This run uses the ASAP7 PDK with modified .lib files. The gates' delay, capacitance and power values were changed, so the results differ from those of the original ASAP7. The other PDK files (.lef, .gds, wire RC) are unchanged.

<file path="config.mk">
export PLATFORM = asap7
export DESIGN_NAME = mem_port_arbiter_flat
export DESIGN_NICKNAME = d
export VERILOG_FILES = /design/src/rtl/mem_port_arbiter_if.sv /design/src/rtl/mem_port_arbiter.sv /design/src/flat_wrapper.sv
export SDC_FILE = /design/constraint.sdc
export NUM_CORES = 1
export LEC_CHECK = 0
export ABC_AREA = 1
export BC_NLDM_LIB_FILES = /design/modified/asap7sc7p5t_AO_RVT_FF_nldm_211120.lib /design/modified/asap7sc7p5t_INVBUF_RVT_FF_nldm_220122.lib /design/modified/asap7sc7p5t_OA_RVT_FF_nldm_211120.lib /design/modified/asap7sc7p5t_SIMPLE_RVT_FF_nldm_211120.lib /design/modified/asap7sc7p5t_SEQ_RVT_FF_nldm_220123.lib
export BUFFER_PORTS_ARGS = -buffer_cell BUFx2_ASAP7_75t_R
export CAP_MARGIN = 20
export CORE_ASPECT_RATIO = 1.1
export CORE_MARGIN = 1
export CORE_UTILIZATION = 43
export CORNER = BC
export DETAILED_ROUTE_END_ITERATION = 8
export PLACE_DENSITY = 0.71
export SETUP_SLACK_MARGIN = 15.0
export SYNTH_ARGS = -nofsm -noshare
export SYNTH_HDL_FRONTEND = slang
export SYNTH_SLANG_ARGS = --single-unit
</file>
<file path="constraint.sdc">
# times in ps, capacitances in fF
create_clock -name CLK -period 165 [get_ports CLK]
set_input_delay 24.75 -clock CLK [delete_from_list [all_inputs] [get_ports CLK]]
set_output_delay 24.75 -clock CLK [all_outputs]
set_load 3 [all_outputs]
</file>
<file path="src/rtl/mem_port_arbiter_if.sv">
// mem_port_arbiter_if: requester handshakes and memory-port signals of the arbiter
interface mem_port_arbiter_if;
   logic        if_req;
   logic [31:0] if_addr;
   logic        if_gnt;
   logic        if_rvalid;
   logic [31:0] if_rdata;
   logic        ls_req;
   logic        ls_we;
   logic [31:0] ls_addr;
   logic [1:0]  ls_size;
   logic        ls_sext;
   logic [31:0] ls_wdata;
   logic        ls_gnt;
   logic        ls_rvalid;
   logic [31:0] ls_rdata;
   logic [31:0] mem_addr;
   logic [1:0]  mem_size;
   logic        mem_sext;
   logic [31:0] mem_wdata;
   logic        mem_wen;
   logic [31:0] mem_rdata;
   logic        busy;
   modport master (
      input  if_req, if_addr, ls_req, ls_we, ls_addr, ls_size, ls_sext, ls_wdata, mem_rdata,
      output if_gnt, if_rvalid, if_rdata, ls_gnt, ls_rvalid, ls_rdata,
             mem_addr, mem_size, mem_sext, mem_wdata, mem_wen, busy
   );
   modport slave (
      output if_req, if_addr, ls_req, ls_we, ls_addr, ls_size, ls_sext, ls_wdata, mem_rdata,
      input  if_gnt, if_rvalid, if_rdata, ls_gnt, ls_rvalid, ls_rdata,
             mem_addr, mem_size, mem_sext, mem_wdata, mem_wen, busy
   );
endinterface

</file>
<file path="src/rtl/mem_port_arbiter.sv">
// mem_port_arbiter: shares one data-memory port between IF and LS with wait states and a starvation guard
module mem_port_arbiter #(
   parameter int unsigned WAIT_CYCLES  = 1,
   parameter int unsigned STARVE_LIMIT = 4
) (
   input logic                CLK,
   input logic                RST,
   mem_port_arbiter_if.master bus
);
   typedef enum logic [1:0] {IDLE, ACCESS, RESP} state_e;
   localparam logic [3:0] WAIT_LD = 4'(WAIT_CYCLES - 1);
   localparam logic [3:0] LIMIT   = 4'(STARVE_LIMIT);
   state_e      state_q, state_d;
   logic [3:0]  cnt_q, cnt_d, starve_q, starve_d;
   logic        ls_q, ls_d, we_q, we_d, sext_q, sext_d;
   logic [1:0]  size_q, size_d;
   logic [31:0] addr_q, addr_d, wdata_q, wdata_d;
   logic [31:0] if_rdata_q, if_rdata_d, ls_rdata_q, ls_rdata_d;
   logic        ls_win, if_win, acc, last;

   assign ls_win = bus.ls_req && !(starve_q == LIMIT && bus.if_req);
   assign if_win = bus.if_req && !ls_win;
   assign acc    = state_q == ACCESS;
   assign last   = acc && cnt_q == '0;

   always_ff @(posedge CLK) begin
      if (RST) begin
         state_q    <= IDLE;
         cnt_q      <= '0;
         starve_q   <= '0;
         ls_q       <= 1'b0;
         we_q       <= 1'b0;
         sext_q     <= 1'b0;
         size_q     <= '0;
         addr_q     <= '0;
         wdata_q    <= '0;
         if_rdata_q <= '0;
         ls_rdata_q <= '0;
      end else begin
         state_q    <= state_d;
         cnt_q      <= cnt_d;
         starve_q   <= starve_d;
         ls_q       <= ls_d;
         we_q       <= we_d;
         sext_q     <= sext_d;
         size_q     <= size_d;
         addr_q     <= addr_d;
         wdata_q    <= wdata_d;
         if_rdata_q <= if_rdata_d;
         ls_rdata_q <= ls_rdata_d;
      end
   end

   always_comb begin
      state_d    = state_q;
      cnt_d      = cnt_q;
      starve_d   = starve_q;
      ls_d       = ls_q;
      we_d       = we_q;
      sext_d     = sext_q;
      size_d     = size_q;
      addr_d     = addr_q;
      wdata_d    = wdata_q;
      if_rdata_d = if_rdata_q;
      ls_rdata_d = ls_rdata_q;
      case (state_q)
         IDLE: begin
            if (ls_win || if_win) begin
               state_d = ACCESS;
               cnt_d   = WAIT_LD;
               ls_d    = ls_win;
               we_d    = ls_win && bus.ls_we;
               sext_d  = ls_win && bus.ls_sext;
               size_d  = ls_win ? bus.ls_size : 2'b10;
               addr_d  = ls_win ? bus.ls_addr : bus.if_addr;
               wdata_d = ls_win ? bus.ls_wdata : '0;
            end
            // in IDLE, if_req without an LS win always means an IF grant, so every other case clears
            starve_d = (ls_win && bus.if_req) ? (starve_q == LIMIT ? LIMIT : starve_q + 4'd1) : '0;
         end
         ACCESS: begin
            cnt_d = cnt_q - 4'd1;
            if (last) begin
               state_d = RESP;
               if (ls_q) ls_rdata_d = we_q ? '0 : bus.mem_rdata;
               else if_rdata_d = bus.mem_rdata;
            end
         end
         default: state_d = IDLE;
      endcase
   end

   always_comb begin
      bus.if_gnt    = state_q == IDLE && if_win && !RST;
      bus.ls_gnt    = state_q == IDLE && ls_win && !RST;
      bus.if_rvalid = state_q == RESP && !ls_q;
      bus.ls_rvalid = state_q == RESP && ls_q;
      bus.if_rdata  = if_rdata_q;
      bus.ls_rdata  = ls_rdata_q;
      bus.busy      = state_q != IDLE;
      bus.mem_addr  = acc ? addr_q : '0;
      bus.mem_size  = acc ? size_q : '0;
      bus.mem_sext  = acc && sext_q;
      bus.mem_wdata = acc ? wdata_q : '0;
      bus.mem_wen   = !(last && we_q && !RST);
   end
endmodule

</file>
<file path="src/flat_wrapper.sv">
// flat-port wrapper written by rule: the top's interface ports become plain ports
module mem_port_arbiter_flat 
#(
   parameter int unsigned WAIT_CYCLES  = 1,
   parameter int unsigned STARVE_LIMIT = 4
)
  (CLK, RST, bus_if_req, bus_if_addr, bus_ls_req, bus_ls_we, bus_ls_addr, bus_ls_size, bus_ls_sext, bus_ls_wdata, bus_mem_rdata, bus_if_gnt, bus_if_rvalid, bus_if_rdata, bus_ls_gnt, bus_ls_rvalid, bus_ls_rdata, bus_mem_addr, bus_mem_size, bus_mem_sext, bus_mem_wdata, bus_mem_wen, bus_busy);
  mem_port_arbiter_if bus_i ();
  input logic CLK;
  input logic RST;
  input wire logic [$bits(bus_i.if_req)-1:0] bus_if_req;
  input wire logic [$bits(bus_i.if_addr)-1:0] bus_if_addr;
  input wire logic [$bits(bus_i.ls_req)-1:0] bus_ls_req;
  input wire logic [$bits(bus_i.ls_we)-1:0] bus_ls_we;
  input wire logic [$bits(bus_i.ls_addr)-1:0] bus_ls_addr;
  input wire logic [$bits(bus_i.ls_size)-1:0] bus_ls_size;
  input wire logic [$bits(bus_i.ls_sext)-1:0] bus_ls_sext;
  input wire logic [$bits(bus_i.ls_wdata)-1:0] bus_ls_wdata;
  input wire logic [$bits(bus_i.mem_rdata)-1:0] bus_mem_rdata;
  output wire logic [$bits(bus_i.if_gnt)-1:0] bus_if_gnt;
  output wire logic [$bits(bus_i.if_rvalid)-1:0] bus_if_rvalid;
  output wire logic [$bits(bus_i.if_rdata)-1:0] bus_if_rdata;
  output wire logic [$bits(bus_i.ls_gnt)-1:0] bus_ls_gnt;
  output wire logic [$bits(bus_i.ls_rvalid)-1:0] bus_ls_rvalid;
  output wire logic [$bits(bus_i.ls_rdata)-1:0] bus_ls_rdata;
  output wire logic [$bits(bus_i.mem_addr)-1:0] bus_mem_addr;
  output wire logic [$bits(bus_i.mem_size)-1:0] bus_mem_size;
  output wire logic [$bits(bus_i.mem_sext)-1:0] bus_mem_sext;
  output wire logic [$bits(bus_i.mem_wdata)-1:0] bus_mem_wdata;
  output wire logic [$bits(bus_i.mem_wen)-1:0] bus_mem_wen;
  output wire logic [$bits(bus_i.busy)-1:0] bus_busy;
  assign bus_i.if_req = bus_if_req;
  assign bus_i.if_addr = bus_if_addr;
  assign bus_i.ls_req = bus_ls_req;
  assign bus_i.ls_we = bus_ls_we;
  assign bus_i.ls_addr = bus_ls_addr;
  assign bus_i.ls_size = bus_ls_size;
  assign bus_i.ls_sext = bus_ls_sext;
  assign bus_i.ls_wdata = bus_ls_wdata;
  assign bus_i.mem_rdata = bus_mem_rdata;
  assign bus_if_gnt = bus_i.if_gnt;
  assign bus_if_rvalid = bus_i.if_rvalid;
  assign bus_if_rdata = bus_i.if_rdata;
  assign bus_ls_gnt = bus_i.ls_gnt;
  assign bus_ls_rvalid = bus_i.ls_rvalid;
  assign bus_ls_rdata = bus_i.ls_rdata;
  assign bus_mem_addr = bus_i.mem_addr;
  assign bus_mem_size = bus_i.mem_size;
  assign bus_mem_sext = bus_i.mem_sext;
  assign bus_mem_wdata = bus_i.mem_wdata;
  assign bus_mem_wen = bus_i.mem_wen;
  assign bus_busy = bus_i.busy;
  mem_port_arbiter #(.WAIT_CYCLES(WAIT_CYCLES), .STARVE_LIMIT(STARVE_LIMIT)) u_core (.CLK(CLK), .RST(RST), .bus(bus_i));
endmodule
</file>
<file path="asap7_excerpts/config.mk">
# From asap7/config.mk (excerpt)
# A value set with ?= is a default, which the design's own settings replace.
export DONT_USE_CELLS          = *x1p*_ASAP7* *xp*_ASAP7*
export DONT_USE_CELLS          += SDF* ICG*
export MIN_ROUTING_LAYER       ?= M2
export MIN_CLK_ROUTING_LAYER   ?= M4
export MAX_ROUTING_LAYER       ?= M7
</file>
<file path="asap7_excerpts/tech.lef">
# From asap7/lef/asap7_tech_1x_201209.lef (excerpt)
LAYER M2
  TYPE ROUTING ;
  DIRECTION HORIZONTAL ;
  WIDTH 0.018 ;
  PITCH 0.045 0.036 ;
END M2
LAYER M3
  TYPE ROUTING ;
  DIRECTION VERTICAL ;
  PITCH 0.036 ;
  WIDTH 0.018 ;
END M3
LAYER M4
  TYPE ROUTING ;
  DIRECTION HORIZONTAL ;
  PITCH 0.048 ;
  WIDTH 0.024 ;
END M4
LAYER M5
  TYPE ROUTING ;
  DIRECTION VERTICAL ;
  PITCH 0.048 ;
  WIDTH 0.024 ;
END M5
LAYER M6
  TYPE ROUTING ;
  DIRECTION HORIZONTAL ;
  PITCH 0.064 ;
  WIDTH 0.032 ;
END M6
LAYER M7
  TYPE ROUTING ;
  DIRECTION VERTICAL ;
  PITCH 0.064 ;
  WIDTH 0.032 ;
  TYPE ROUTING ;
  DIRECTION VERTICAL ;
END M7
# From asap7/lef/asap7sc7p5t_28_R_1x_220121a.lef (excerpt)
SITE asap7sc7p5t
  CLASS CORE ;
  SIZE 0.054 BY 0.270 ;
END asap7sc7p5t
</file>
<file path="asap7_excerpts/setRC.tcl">
# From asap7/setRC.tcl (excerpt)
# Resistance in kohm and capacitance in fF, per um of wire. Final timing uses extracted values instead.
set_layer_rc -layer M2 -resistance 4.62311E-02 -capacitance 1.84542E-01
set_layer_rc -layer M3 -resistance 3.63251E-02 -capacitance 1.53955E-01
set_layer_rc -layer M4 -resistance 2.03083E-02 -capacitance 1.89434E-01
set_layer_rc -layer M5 -resistance 1.93005E-02 -capacitance 1.71593E-01
set_layer_rc -layer M6 -resistance 1.18619E-02 -capacitance 1.76146E-01
set_layer_rc -layer M7 -resistance 1.25311E-02 -capacitance 1.47030E-01
set_wire_rc -signal -resistance 3.23151E-02 -capacitance 1.73323E-01
set_wire_rc -clock -resistance 5.13971E-02 -capacitance 1.44549E-01
</file>
<file path="asap7_excerpts/modified/cells.lib">
/* Modified .lib (not the original ASAP7 values) */
/* Excerpt of the modified library that the flow read. It holds, for a selection of cell families,
   the type with the most total area after synthesis of run 1. Some cells of the worst setup path
   after layout of run 1 are included. Some of that path's arcs have their delay table, with only
   the index points near the path's slews and loads. The other tables are samples, cut to their
   first index points. All files have the units and conditions of the first. Other cells, attributes
   and tables are omitted. */
/* /design/modified/asap7sc7p5t_AO_RVT_FF_nldm_211120.lib (modified) */
library (asap7sc7p5t_AO_RVT_FF_nldm_211120) {
  delay_model : table_lookup;
  capacitive_load_unit (1,ff);
  leakage_power_unit : "1pW";
  time_unit : "1ps";
  voltage_unit : "1V";
  nom_voltage : 0.77;
  lu_table_template (delay_template_7x7_x1) {
    variable_1 : input_net_transition;
    variable_2 : total_output_net_capacitance;
  }
  cell (AO21x1_ASAP7_75t_R) {
    area : 0.08748;
    leakage_power () {
      value : 85.2957;
    }
    pin (Y) {
      direction : output;
      function : "(A1 * A2) + (B)";
      timing () {
        related_pin : "A1";
        timing_sense : positive_unate;
        timing_type : combinational;
        cell_rise (delay_template_7x7_x1) {
          index_1 ("5, 10, 20");
          index_2 ("0.72, 1.44");
          values ( \
            "13.0438, 15.4501", \
            "13.9726, 16.3828", \
            "15.5103, 17.9647" \
          );
        }
      }
    }
    pin (A1) {
      direction : input;
      capacitance : 0.75641;
    }
    pin (A2) {
      direction : input;
      capacitance : 0.773691;
    }
    pin (B) {
      direction : input;
      capacitance : 0.774045;
    }
  }
}
/* /design/modified/asap7sc7p5t_INVBUF_RVT_FF_nldm_220122.lib (modified) */
library (asap7sc7p5t_INVBUF_RVT_FF_nldm_211120) {
  lu_table_template (delay_template_7x7_x1) {
    variable_1 : input_net_transition;
    variable_2 : total_output_net_capacitance;
  }
  power_lut_template (power_template_7x7_x1) {
    variable_1 : input_transition_time;
    variable_2 : total_output_net_capacitance;
  }
  cell (BUFx2_ASAP7_75t_R) {
    area : 0.0729;
    leakage_power () {
      value : 78.2807;
    }
    pin (Y) {
      direction : output;
      function : "A";
      timing () {
        related_pin : "A";
        timing_sense : positive_unate;
        timing_type : combinational;
        cell_rise (delay_template_7x7_x1) {
          index_1 ("5, 10");
          index_2 ("1.44, 2.88, 5.76");
          values ( \
            "13.8596, 16.3575, 20.7867", \
            "15.525, 18.0165, 22.4483" \
          );
        }
      }
    }
    pin (A) {
      direction : input;
      capacitance : 0.779007;
    }
  }
  cell (BUFx6f_ASAP7_75t_R) {
    area : 0.1458;
    pin (Y) {
      direction : output;
      function : "A";
      timing () {
        related_pin : "A";
        timing_sense : positive_unate;
        timing_type : combinational;
        cell_rise (delay_template_7x7_x1) {
          index_1 ("10, 20, 40");
          index_2 ("5.76, 11.52, 23.04, 46.08");
          values ( \
            "15.6009, 18.7459, 24.5703, 35.8294", \
            "18.3601, 21.5187, 27.3784, 38.6605", \
            "22.1629, 25.4006, 31.2583, 42.5946" \
          );
        }
      }
    }
    pin (A) {
      direction : input;
      capacitance : 1.79977;
    }
  }
  cell (INVx1_ASAP7_75t_R) {
    area : 0.04374;
    leakage_power () {
      value : 48.9243;
    }
    pin (Y) {
      direction : output;
      function : "!A";
      timing () {
        related_pin : "A";
        timing_sense : negative_unate;
        timing_type : combinational;
        cell_rise (delay_template_7x7_x1) {
          index_1 ("5, 10, 20");
          index_2 ("0.72, 1.44, 2.88");
          values ( \
            "3.60364, 4.97388, 7.65702", \
            "4.62915, 6.14069, 8.81174", \
            "6.08044, 8.08822, 11.252" \
          );
        }
      }
      internal_power () {
        related_pin : "A";
        rise_power (power_template_7x7_x1) {
          index_1 ("5, 10");
          index_2 ("0.72, 1.44, 2.88");
          values ( \
            "0.134258, 0.138273, 0.141568", \
            "0.129267, 0.131684, 0.13413" \
          );
        }
      }
    }
    pin (A) {
      direction : input;
      capacitance : 0.74525;
    }
  }
}
/* /design/modified/asap7sc7p5t_OA_RVT_FF_nldm_211120.lib (modified) */
library (asap7sc7p5t_OA_RVT_FF_nldm_211120) {
  lu_table_template (delay_template_7x7_x1) {
    variable_1 : input_net_transition;
    variable_2 : total_output_net_capacitance;
  }
  power_lut_template (power_template_7x7_x1) {
    variable_1 : input_transition_time;
    variable_2 : total_output_net_capacitance;
  }
  cell (OAI21x1_ASAP7_75t_R) {
    area : 0.11664;
    leakage_power () {
      value : 126.373;
    }
    pin (Y) {
      direction : output;
      function : "(!A1 * !A2) + (!B)";
      timing () {
        related_pin : "A1";
        timing_sense : negative_unate;
        timing_type : combinational;
        cell_rise (delay_template_7x7_x1) {
          index_1 ("5, 10");
          index_2 ("0.72, 1.44");
          values ( \
            "5.18439, 6.48723", \
            "6.20807, 7.49047" \
          );
        }
      }
      internal_power () {
        related_pin : "B";
        when : "(!A1 * A2)";
        rise_power (power_template_7x7_x1) {
          index_1 ("5, 10");
          index_2 ("0.72, 1.44");
          values ( \
            "0.349698, 0.35646", \
            "0.341597, 0.345677" \
          );
        }
      }
    }
    pin (A1) {
      direction : input;
      capacitance : 1.47466;
    }
    pin (A2) {
      direction : input;
      capacitance : 1.28391;
    }
    pin (B) {
      direction : input;
      capacitance : 1.64088;
    }
  }
}
/* /design/modified/asap7sc7p5t_SIMPLE_RVT_FF_nldm_211120.lib (modified) */
library (asap7sc7p5t_SIMPLE_RVT_FF_nldm_250407) {
  lu_table_template (delay_template_7x7) {
    variable_1 : input_net_transition;
    variable_2 : total_output_net_capacitance;
  }
  cell (AND3x1_ASAP7_75t_R) {
    area : 0.08748;
    cell_leakage_power : 104.461;
    leakage_power () {
      value : 104.461;
    }
    pin (Y) {
      direction : output;
      function : "(A * B * C)";
      timing () {
        related_pin : "C";
        timing_sense : positive_unate;
        timing_type : combinational;
        cell_rise (delay_template_7x7) {
          index_1 ("10, 20, 40, 80");
          index_2 ("1.44, 2.88");
          values ( \
            "13.2628, 16.1583", \
            "14.0475, 16.9508", \
            "15.2175, 18.1702", \
            "17.0017, 19.9779" \
          );
        }
      }
    }
    pin (A) {
      direction : input;
      capacitance : 0.79052;
    }
    pin (B) {
      direction : input;
      capacitance : 0.741061;
    }
    pin (C) {
      direction : input;
      capacitance : 0.780955;
    }
  }
  cell (NAND2x1_ASAP7_75t_R) {
    area : 0.08748;
    cell_leakage_power : 130.711;
    leakage_power () {
      value : 130.711;
    }
    pin (Y) {
      direction : output;
      function : "(!A) + (!B)";
      timing () {
        related_pin : "A";
        timing_sense : negative_unate;
        timing_type : combinational;
        cell_rise (delay_template_7x7) {
          index_1 ("5, 10");
          index_2 ("0.72, 1.44, 2.88");
          values ( \
            "8.37534, 10.5378, 14.7412", \
            "10.1455, 12.3209, 16.5529" \
          );
        }
      }
    }
    pin (A) {
      direction : input;
      capacitance : 1.20846;
    }
    pin (B) {
      direction : input;
      capacitance : 1.21022;
    }
  }
  cell (NOR2x1_ASAP7_75t_R) {
    area : 0.08748;
    cell_leakage_power : 80.7363;
    leakage_power () {
      value : 80.7363;
    }
    pin (Y) {
      direction : output;
      function : "(!A * !B)";
      timing () {
        related_pin : "A";
        timing_sense : negative_unate;
        timing_type : combinational;
        cell_rise (delay_template_7x7) {
          index_1 ("5, 10");
          index_2 ("0.72, 1.44, 2.88");
          values ( \
            "6.0407, 7.72253, 11.012", \
            "7.12574, 8.86125, 12.1671" \
          );
        }
      }
    }
    pin (A) {
      direction : input;
      capacitance : 1.39448;
    }
    pin (B) {
      direction : input;
      capacitance : 1.41336;
    }
  }
  cell (OR4x1_ASAP7_75t_R) {
    area : 0.10206;
    cell_leakage_power : 64.1927;
    leakage_power () {
      value : 64.1927;
    }
    pin (Y) {
      direction : output;
      function : "(A) + (B) + (C) + (D)";
      timing () {
        related_pin : "A";
        timing_sense : positive_unate;
        timing_type : combinational;
        cell_rise (delay_template_7x7) {
          index_1 ("5, 10, 20");
          index_2 ("0.72, 1.44");
          values ( \
            "7.35044, 8.86811", \
            "8.40069, 9.92019", \
            "9.84843, 11.3982" \
          );
        }
      }
    }
    pin (A) {
      direction : input;
      capacitance : 0.834301;
    }
    pin (B) {
      direction : input;
      capacitance : 0.779329;
    }
    pin (C) {
      direction : input;
      capacitance : 0.777664;
    }
    pin (D) {
      direction : input;
      capacitance : 0.800663;
    }
  }
  cell (XOR2x2_ASAP7_75t_R) {
    area : 0.16038;
    cell_leakage_power : 271.278;
    leakage_power () {
      value : 271.278;
    }
    pin (Y) {
      direction : output;
      function : "(A * !B) + (!A * B)";
      timing () {
        related_pin : "A";
        timing_sense : non_unate;
        timing_type : combinational;
        cell_rise (delay_template_7x7) {
          index_1 ("5, 10, 20");
          index_2 ("1.44, 2.88");
          values ( \
            "22.0626, 24.5318", \
            "23.4641, 25.9372", \
            "25.9014, 28.3766" \
          );
        }
      }
    }
    pin (A) {
      direction : input;
      capacitance : 1.17507;
    }
    pin (B) {
      direction : input;
      capacitance : 1.27645;
    }
  }
}
/* /design/modified/asap7sc7p5t_SEQ_RVT_FF_nldm_220123.lib (modified) */
library (asap7sc7p5t_SEQ_RVT_FF_nldm_220123) {
  lu_table_template (delay_template_7x7) {
    variable_1 : input_net_transition;
    variable_2 : total_output_net_capacitance;
  }
  power_lut_template (passive_power_template_7x1) {
    variable_1 : input_transition_time;
  }
  cell (DFFHQNx1_ASAP7_75t_R) {
    area : 0.2916;
    leakage_power () {
      value : 296.875;
    }
    pin (QN) {
      direction : output;
      function : "IQN";
    }
    pin (CLK) {
      direction : input;
      capacitance : 0.689053;
      internal_power () {
        when : "(!D * !QN)";
        fall_power (passive_power_template_7x1) {
          index_1 ("5, 10");
          values ( \
            "0.715339, 0.709565" \
          );
        }
      }
    }
    pin (D) {
      direction : input;
      capacitance : 0.820182;
    }
    ff (IQN,IQNN) {
      clocked_on : "CLK";
      next_state : "!D";
    }
  }
  cell (DFFHQNx2_ASAP7_75t_R) {
    area : 0.30618;
    pin (QN) {
      direction : output;
      function : "IQN";
      timing () {
        related_pin : "CLK";
        timing_sense : non_unate;
        timing_type : rising_edge;
        cell_rise (delay_template_7x7) {
          index_1 ("5, 10, 20, 40");
          index_2 ("2.88, 5.76");
          values ( \
            "43.2268, 49.3688", \
            "44.7913, 50.9558", \
            "47.3786, 53.5183", \
            "51.1412, 57.2802" \
          );
        }
      }
    }
    pin (CLK) {
      direction : input;
      capacitance : 0.688986;
    }
    pin (D) {
      direction : input;
      capacitance : 0.82045;
    }
    ff (IQN,IQNN) {
      clocked_on : "CLK";
      next_state : "!D";
    }
  }
}
</file>
# results with the modified .lib
# The excerpt's cells in the synthesized netlist of run 1
# synth_cells_by_type
cell_type	count	total_area_um2
DFFHQNx1	143	41.699
OAI21x1	169	19.712
INVx1	283	12.378
AND3x1	114	9.973
NAND2x1	70	6.124
NOR2x1	68	5.949
BUFx2	42	3.062
XOR2x2	3	0.481
BUFx6f	3	0.437
AO21x1	2	0.175
OR4x1	1	0.102
other types (15)	221	19.916
total	1119	120.008

# Cell delays on the worst setup path of the routed design of run 1
# With extracted wires. A load is pins plus wire; the timer also models wire resistance, so a delay can differ from the table's value at that load.
# layout_launch
path_type	register -> output
launch_clock_arrival_ps	76.4
# layout_path_arcs
cell_type	pins	edges	input_wire_delay_ps	input_transition_ps	load_fF	cell_delay_ps	out_arrival_ps
DFFHQNx2	CLK to QN	rise to rise	0.0	15.3	4.84	50.2	126.5
BUFx6f	A to Y	rise to rise	0.4	27.2	10.62	21.1	148.0
BUFx6f	A to Y	rise to rise	3.1	19.5	14.49	22.0	173.1
AND3x1	C to Y	rise to rise	2.9	22.4	1.49	14.2	190.2
BUFx2	A to Y	rise to rise	0.2	9.4	3.26	18.2	208.7
# layout_capture
t_arrival_ps	209.1
required_time_ps	140.2
setup_slack_ps	-68.8

# results with the modified .lib
==> flow_summary.yaml, run 1 <==
status:
  run_status: "finished, violations left"
  violations: "setup timing"
die:
  rows: 64
  core_um2: 274
  num_io_pins: 273
  die_w_um: 17.9
  die_h_um: 19.5
  start_util: 0.437
  fp.dieArea_um2: 350
timing:
  rsz0062_at_grt: "yes"
  slew-limit-headroom: 0.699
  drv_slew: 0
  finalCritPeriodShare: 1.42
  fin_ws_ps: -68.8
  setup_viol: 248
  hold_violations: 0
  max_freq_mhz: 4280
  worst_pin_slew_ps: 96.2
  period_needed_ps: 234
  fin_skew_ps: 4.42
cells_and_area:
  layout-drive-gt1-share: 0.592
  layout_common_cells: "597 x BUFx2, 264 x INVx1, 224 x BUFx3, 169 x OAI21x1, 141 x DFFHQNx1"
  final_common_cell: "BUFx2"
  final_util: 0.765
  area_growth_syn_to_layout_pct: 74.8
  antenna_cells: 0
  layout.nets: 2097
synth:
  synthFlopType: "DFFHQNx1"
  synth_top_cell_by_area: "DFFHQNx1"
  synth-xor-area-share: 0.00401
  synth_fa_ha_area_frac: 0
  avgSynthCellArea_um2: 0.107
  ys_seq_area_frac: 0.347
  synthCells: 1119
  synth_top_area_frac: 0.347
  async_flop_share: 0
  synth_warnings: 1
  syn-cell-area_um2: 120
  synth-compound-area-share: 0.200
  synthTopCellsByArea: "DFFHQNx1 35%, OAI21x1 16%, INVx1 10%"
  synth_comb_area_leader: "simple AND/OR/NAND/NOR gates"
  synthesis.nets: 1255
  ys_ff_latch: 143
  ys_types: 26
  synth-simple-area-share: 0.272
clock_tree:
  cts_tree: "done"
  clkSlewWorstSetupHoldPaths_ps: 18
  cts-htree-levels: 4
  insertion_delay_ps: 77
  clock_sinks: 143
  cts_buffer_depth: 2
  cts_buffers: 17
  clockRootBuffer: "BUFx4"
detailed_routing:
  wl_per_cell_um: 2.19
  vias: 13500
  drt-total-wl_um: 4600
  via_per_inst: 6.42
  firstDrtPassIters: 4
  initialDrtViolationCount: 206
  drc_errors: 0
  ant_nets: 0
worst_hold_path:
  min_from: "bus_ls_addr[21]"
  hp-class: "in2reg"
placed_design:
  dpl.hpwl_um: 2060
  io_buffers: 272
  place_congestion: 0.543
critical_path:
  timing.rr.start: "u_core.state_q[0]$_SDFFE_PP0P_"
  worstPathRequired_ps: 140
  path_max_fanout: 14
  crit_path_start_kind: "flop"
  critPathKind: "reg2out"
  crit_path_end_kind: "output pin"
  crit_start: "u_core.state_q[1]$_SDFFE_PP0P_"
  crit_arrival_ps: 209
global_routing:
  grt_overflow: 0
  grt_pass1_vias: 11700
  grt_use_total: 0.127
  grt_max_degree: 37
  grt_first_pass_wirelength_um: 5790
power_and_ir_drop:
  total_power_mw: 6.53
  power_density_nw_per_um2: 31100
  cellLeakagePower_nw: 198
  ir_drop_uv: 11300
run:
  cap_viol_max_count: 0
sequential cells by signal, summed over array words and instances (netlist names):
register,count
u_core.addr_q,32
u_core.bus.if_rdata,32
u_core.bus.ls_rdata,32
u_core.wdata_q,32
u_core.cnt_q,4
u_core.starve_q,4
u_core.size_q,2
u_core.state_q,2
u_core.ls_q,1
u_core.sext_q,1
u_core.we_q,1
Yosys cell counts (2+ instances only):
| master | instances |
|---|---|
| BUFx6f | 3 |
| AO21x1 | 2 |
| AND2x2 | 73 |
| OA21x2 | 36 |
| AND3x1 | 114 |
| OAI21x1 | 169 |
| INVx2 | 34 |
| BUFx2 | 42 |
| NOR2x1 | 68 |
| XOR2x2 | 3 |
| NAND2x1 | 70 |
| BUFx4 | 4 |
| AND4x1 | 36 |
| BUFx4f | 6 |
| DFFHQNx1 | 143 |
| INVx1 | 283 |
| BUFx3 | 24 |
layer usage:
| layer | part of all wire | wire (um) | track usage | vias up |
|---|---|---|---|---|
| M1 | - | - | - | 5060 |
| M2 | 0.29 | 1330 | 0.262 | 7014 |
| M3 | 0.55 | 2550 | 0.277 | 1163 |
| M4 | 0.11 | 510 | 0.0402 | 245 |
| M5 | 0.045 | 209 | 0.0341 | 2 |
| M6 | 0 | 0 | 0 | 2 |
| M7 | 0.00043 | 2 | 0 | - |
report_power, final:
| group | leakage (nW) | internal [mW] | switching [mW] | total, mW |
|---|---|---|---|---|
| sequential | 46.1 | 1.63 | 0.0823 | 1.71 |
| combinational | 147 | 1.55 | 1.78 | 3.33 |
| clock | 4.96 | 0.739 | 0.755 | 1.49 |
worst paths after layout:
path | to | slack, ps | cells past startpoint
worst max register to register | u_core.bus.ls_rdata[2]$_SDFFE_PP0P_ | -31 | 10
worst min-delay path | u_core.addr_q[21]$_SDFFE_PP0P_ | 3 | 7
worst max-delay path | bus_mem_addr[22] | -69 | 4
worst min register to register | u_core.bus.ls_rdata[29]$_SDFFE_PP0P_ | 44 | 3
critical path, stage by stage (launching register included):
cell and delay, ps:
DFFHQNx2 50, BUFx6f 21, BUFx6f 22, AND3x1 14, BUFx2 18
through the flow:
stage | cell area [um2] | hold slack (ps) | instances | setup TNS [ps] | setup WS, ps
3_3_place_gp | 143 | 38.2 | 1485 | -14.3 | -1.48
6_report | 210 | 2.95 | 2102 | -6538 | -68.8
2_1_floorplan | 122 | 22.9 | 1119 | 0 | 3.00
4_1_cts | 189 | -37.3 | 1926 | -5070 | -65.6
5_1_grt | 210 | 0.241 | 2102 | -7905 | -74.8
3_5_place_dp | 143 | 38.3 | 1485 | -67.8 | -3.52
logic make-up (layout without fill, tap and decap cells):
logic type	after synthesis	after routing
AO/OA/AOI/OAI	210	210
flip-flops	143	143
AND/OR/NAND/NOR	365	367
buffers and inverters	398	1251
XOR/XNOR	3	3
final cells by class:
class	instances	area, um2
Tap cell	128	3.73
Multi-Input combinational cell	580	64.2
Inverter	318	14.8
Fill cell	1032	64.6
Timing Repair Buffer	901	79.6
Clock inverter	12	1.27
Clock buffer	20	4.33
Sequential cell	143	41.7
timing repair:
item,in CTS,in global routing
setup buffers,61,55
hold buffers,323,119
endpoints found under the setup margin,270,272
cloned,25,6
gates resized for setup,258,147
endpoints found under the hold margin,142,69
pin swaps,41,91
(Power assumes the default switching activity.)
==> run 2, diff against run 1 <==
- RECOVER_POWER: unset -> 50
- SKIP_CTS_REPAIR_TIMING: unset -> 1
# results with the modified .lib
==> run 2 against run 1 <==
Net effect: the flow finishes with violations (hold timing, setup timing); clock-buffer cell count did not move; design area is 9.6% lower; combinational power shrank 14%; first-iteration DRC count decreased by 28%; sequential share of layout area up 2.1 points; via count shrank 12%; die area unchanged; clock power barely moved; critical path depth rose by 2.
==> flow_summary.yaml, run 2 (synthesis results as in run 1) <==
global_routing:
  grt_use_total: 0.0945
  grt_pass1_vias: 8916
  grt_first_pass_wirelength_um: 4340
  grt_overflow: 0
  grt_max_degree: 37
placed_design:
  dpl.hpwl_um: 2060
  dpl.cell_count: 1485
  io_buffers: 272
  place_congestion: 0.543
die:
  num_io_pins: 273
  die_w_um: 17.9
  fp.dieArea_um2: 350
  start_util: 0.437
  core_um2: 274
  rows: 64
  die_h_um: 19.5
detailed_routing:
  vias: 11800
  firstDrtPassIters: 3
  wl_m3_um: 1830
  drt-total-wl_um: 3600
  route.m4.wl_um: 415
  wl_per_cell_um: 1.86
  ant_nets: 0
  via_per_inst: 6.12
  initialDrtViolationCount: 148
  wl_m2_um: 1210
  drc_errors: 0
critical_path:
  crit_path_start_kind: "flop"
  cpPeakStageDelay_ps: 51
  critPathKind: "reg2out"
  crit_slowest_cell: "DFFHQNx2"
  path_max_fanout: 6
  ff2ff_setup_slack_ps: -44
  worstPathRequired_ps: 140
  cpLargestDelayFamily: "flip-flops"
  crit_arrival_ps: 206
  crit_path_end_kind: "output pin"
  cp_cell_sequence: "BUFx6f > AND2x4 > INVx4 > OR4x1 > INVx1 > BUFx3"
  crit_buf_inv: 4
timing:
  worst_pin_slew_ps: 101
  max_freq_mhz: 4330
  period_needed_ps: 231
  slew-limit-headroom: 0.685
  fin_skew_ps: 4.54
  fin_ws_ps: -66.1
  drv_slew: 0
  fin_hold_ws_ps: -36.7
  setup_viol: 230
  finalCritPeriodShare: 1.40
  rsz0062_at_grt: "yes"
  hold_violations: 68
status:
  violations: "hold timing, setup timing"
  run_status: "finished, violations left"
clock_tree:
  insertion_delay_ps: 76
  cts_buffer_depth: 2
  clockRootBuffer: "BUFx4"
  cts_tree: "done"
  clkSlewWorstSetupHoldPaths_ps: 19
  cts-htree-levels: 4
  cts_buffers: 17
  clock_sinks: 143
power_and_ir_drop:
  cellLeakagePower_nw: 178
  total_power_mw: 6.04
  ir_drop_uv: 11300
  power_density_nw_per_um2: 31800
cells_and_area:
  layout-drive-gt1-share: 0.537
  layout_common_cells: "479 x BUFx2, 258 x INVx1, 186 x BUFx3, 169 x OAI21x1, 141 x DFFHQNx1"
  final_util: 0.691
  area_growth_syn_to_layout_pct: 58.1
  final_common_cell: "BUFx2"
  antenna_cells: 0
  stdcell_count: 1930
  layout.nets: 1925
run:
  cap_viol_max_count: 0
worst_hold_path:
  hp-class: "in2reg"
==> run 2: cell types whose count changed in the layout (fill, tap and decap cells not counted), sizes merged <==
cell	previous run	this run
BUF	921	751
AND3	116	114
==> run 2: report_power, final <==
part	total [mW]	switching [mW]	internal, mW
logic	2.86	1.55	1.30
registers	1.70	0.0734	1.63
clock network	1.48	0.745	0.739
==> run 2: routing by layer <==
metal,part of all wire,track usage,up-vias
M3,0.51,0.178,846
M4,0.12,0.0386,158
M6,0,0,0
M5,0.040,0.0291,0
M2,0.34,0.217,6101
M7,0,0,-
M1,-,-,4712
==> run 2: worst min-delay path: cells and delay by family <==
family / cells / cell delay, ps
buffers and inverters: 3 / 20
AOI/OAI and AO/OA: 2 / 11
==> run 2: area by class of cell <==
type | instances | area, um2
Fill cell | 1220 | 84.7
Timing Repair Buffer | 731 | 64.4
Multi-Input combinational cell | 578 | 59.3
Sequential cell | 143 | 41.7
Inverter | 318 | 15.0
Clock buffer | 20 | 4.33
Tap cell | 128 | 3.73
Clock inverter | 12 | 1.27
==> run 2: per-stage QoR <==
| step | worst slack (ps) | TNS [ps] | instance area [um2] |
|---|---|---|---|
| detailed placement | -3.52 | -67.8 | 143 |
| CTS | -81.8 | -5315 | 149 |
| global placement | -1.48 | -14.3 | 143 |
| floorplan | 3.00 | 0 | 122 |
| finish | -66.1 | -7602 | 190 |
| global route | -73.9 | -9074 | 190 |
==> run 2: worst paths after layout <==
kind                                        start                                   end  cells past startpoint
max                u_core.state_q[1]$_SDFFE_PP0P_                            bus_if_gnt                      6
min                               bus_if_addr[21]        u_core.addr_q[21]$_SDFFE_PP0P_                      5
max reg2reg        u_core.state_q[1]$_SDFFE_PP0P_  u_core.bus.ls_rdata[18]$_SDFFE_PP0P_                      9
min reg2reg  u_core.bus.ls_rdata[19]$_SDFFE_PP0P_  u_core.bus.ls_rdata[19]$_SDFFE_PP0P_                      3
==> run 3, diff against run 2 <==
==> constraint.sdc (replaced) <==
# times in ps, capacitances in fF
create_clock -name CLK -period 165 [get_ports CLK]
set_input_delay 16.5 -clock CLK [delete_from_list [all_inputs] [get_ports CLK]]
set_output_delay 16.5 -clock CLK [all_outputs]
set_load 3 [all_outputs]
# results with the modified .lib
==> run 3 against run 2 <==
Net effect: the run still ends with hold timing, setup timing unresolved; clock power is 3% lower; largest cell class unchanged; clock skew is 0.33 ps higher; critical path type unchanged; maximum frequency is 2.7% lower; global-route usage is 0.19 points lower; power is 5.3% lower.
==> flow_summary.yaml, run 3 (synthesis results as in run 1) <==
status:
  run_status: "finished, violations left"
  violations: "hold timing, setup timing"
die:
  start_util: 0.437
  num_io_pins: 273
  rows: 64
  fp.dieArea_um2: 350
  die_h_um: 19.5
  core_um2: 274
  die_w_um: 17.9
placed_design:
  io_buffers: 272
  dpl.hpwl_um: 2030
  place_congestion: 0.547
  dpl_cell_area_um2: 143
timing:
  slew-limit-headroom: 0.731
  fin_tns_setup_ps: -5912
  rsz0062_at_grt: "yes"
  worst_pin_slew_ps: 85.9
  fin_hold_ws_ps: -44.3
  fin_skew_ps: 4.86
  hold_violations: 69
  drv_slew: 0
  period_needed_ps: 237
  max_freq_mhz: 4210
  fin_ws_ps: -72.4
  setup_viol: 195
  finalCritPeriodShare: 1.44
clock_tree:
  clock_sinks: 143
  clockRootBuffer: "BUFx4"
  cts-htree-levels: 4
  clkSlewWorstSetupHoldPaths_ps: 16
  cts_tree: "done"
  cts_buffer_depth: 2
  cts_buffers: 17
  insertion_delay_ps: 77
critical_path:
  timing.rr.start: "u_core.state_q[1]$_SDFFE_PP0P_"
  cp_cell_sequence: "BUFx6f > AND2x4 > BUFx6f > AND3x4 > AND2x4 > INVx3 > BUFx6f"
  critPathKind: "reg2out"
  crit_path_end_kind: "output pin"
  crit_start: "u_core.state_q[1]$_SDFFE_PP0P_"
  crit_slowest_cell: "DFFHQNx2"
  cpLargestDelayFamily: "flip-flops"
  crit_path_start_kind: "flop"
  path_max_fanout: 5
  crit_arrival_ps: 221
  crit_buf_inv: 4
  cpPeakStageDelay_ps: 59
  crit_top_cell: "BUFx6f"
  worstPathRequired_ps: 149
cells_and_area:
  final_common_cell: "BUFx2"
  fillCellCount: 1219
  layout_common_cells: "540 x BUFx2, 279 x INVx1, 169 x OAI21x1, 141 x DFFHQNx1, 111 x AND3x1"
  layout-drive-gt1-share: 0.499
  area_growth_syn_to_layout_pct: 51.6
  final_area_um2: 182
  antenna_cells: 0
  layout.nets: 1882
  final_util: 0.663
detailed_routing:
  vias: 11400
  firstDrtPassIters: 4
  drt-total-wl_um: 3300
  via_per_inst: 6.02
  wl_per_cell_um: 1.75
  drc_errors: 0
  initialDrtViolationCount: 118
  ant_nets: 0
global_routing:
  grt_use_m3: 0.176
  grt_overflow: 0
  grt_use_total: 0.0926
  grt_pass1_vias: 8936
  grt_first_pass_wirelength_um: 4230
  use_m2: 0.203
  busiest_layer: "M2"
  grt_use_m4: 0.0315
  grt_max_degree: 46
worst_hold_path:
  hp-class: "in2reg"
  min_from: "bus_if_addr[5]"
power_and_ir_drop:
  ir_drop_uv: 16100
  cellLeakagePower_nw: 167
  power_density_nw_per_um2: 31400
run:
  cap_viol_max_count: 0
run 3: cell count changes in the layout (fill, tap and decap cells not counted), moves of 3 or more:
cell	change
NAND2x2	-23
INVx4	+3
NAND2x1	+23
INVx1	+21
INVx2	-22
BUFx12f	-8
BUFx2	+61
BUFx3	-100
run 3: power by group:
part | leakage, nW | internal (mW) | switching [mW]
registers | 46.1 | 1.63 | 0.0743
logic | 116 | 1.14 | 1.44
clock network | 4.79 | 0.691 | 0.739
run 3: layer usage:
layer	vias to the layer above	wire length, um	share of wire
M7	-	0	0
M6	0	0	0
M5	0	175	0.053
M4	173	329	0.10
M3	751	1650	0.50
M2	5802	1150	0.35
M1	4629	-	-
run 3: final timing paths:
kind                            cells after the start  slack (ps)                                  end
worst max-delay path                                7         -72                          bus_mem_wen
worst min-delay path                                5         -44        u_core.addr_q[5]$_SDFFE_PP0P_
worst max register to register                      8         -21  u_core.bus.if_rdata[5]$_SDFFE_PP0P_
worst min register to register                      3          41  u_core.bus.if_rdata[8]$_SDFFE_PP0P_
run 3: worst min-delay path: stages:
cell and delay (ps):
BUFx2 11, INVx1 5, OAI21x1 5, OAI21x1 5, INVx1 3
run 3: per-stage QoR:
stage	power, mW	setup WS, ps	instances	hold slack, ps
finish	5.72	-72.4	1886	-44.3
CTS	5.14	-87.8	1519	-53.4
global placement	3.72	-5.47	1488	30.0
detailed placement	3.74	-4.25	1488	30.1
floorplan	3.41	3.00	1119	14.6
global route	5.87	-79.6	1886	-47.1
run 3: cell type report:
type | instances | area, um2 | area share
repair buffers | 686 | 58.5 | 0.322
multi-input cells | 580 | 58.0 | 0.319
flip-flops and latches | 143 | 41.7 | 0.229
inverters | 318 | 14.6 | 0.0802
clock buffers | 19 | 4.01 | 0.0220
well taps | 128 | 3.73 | 0.0205
clock inverters | 12 | 1.34 | 0.00737
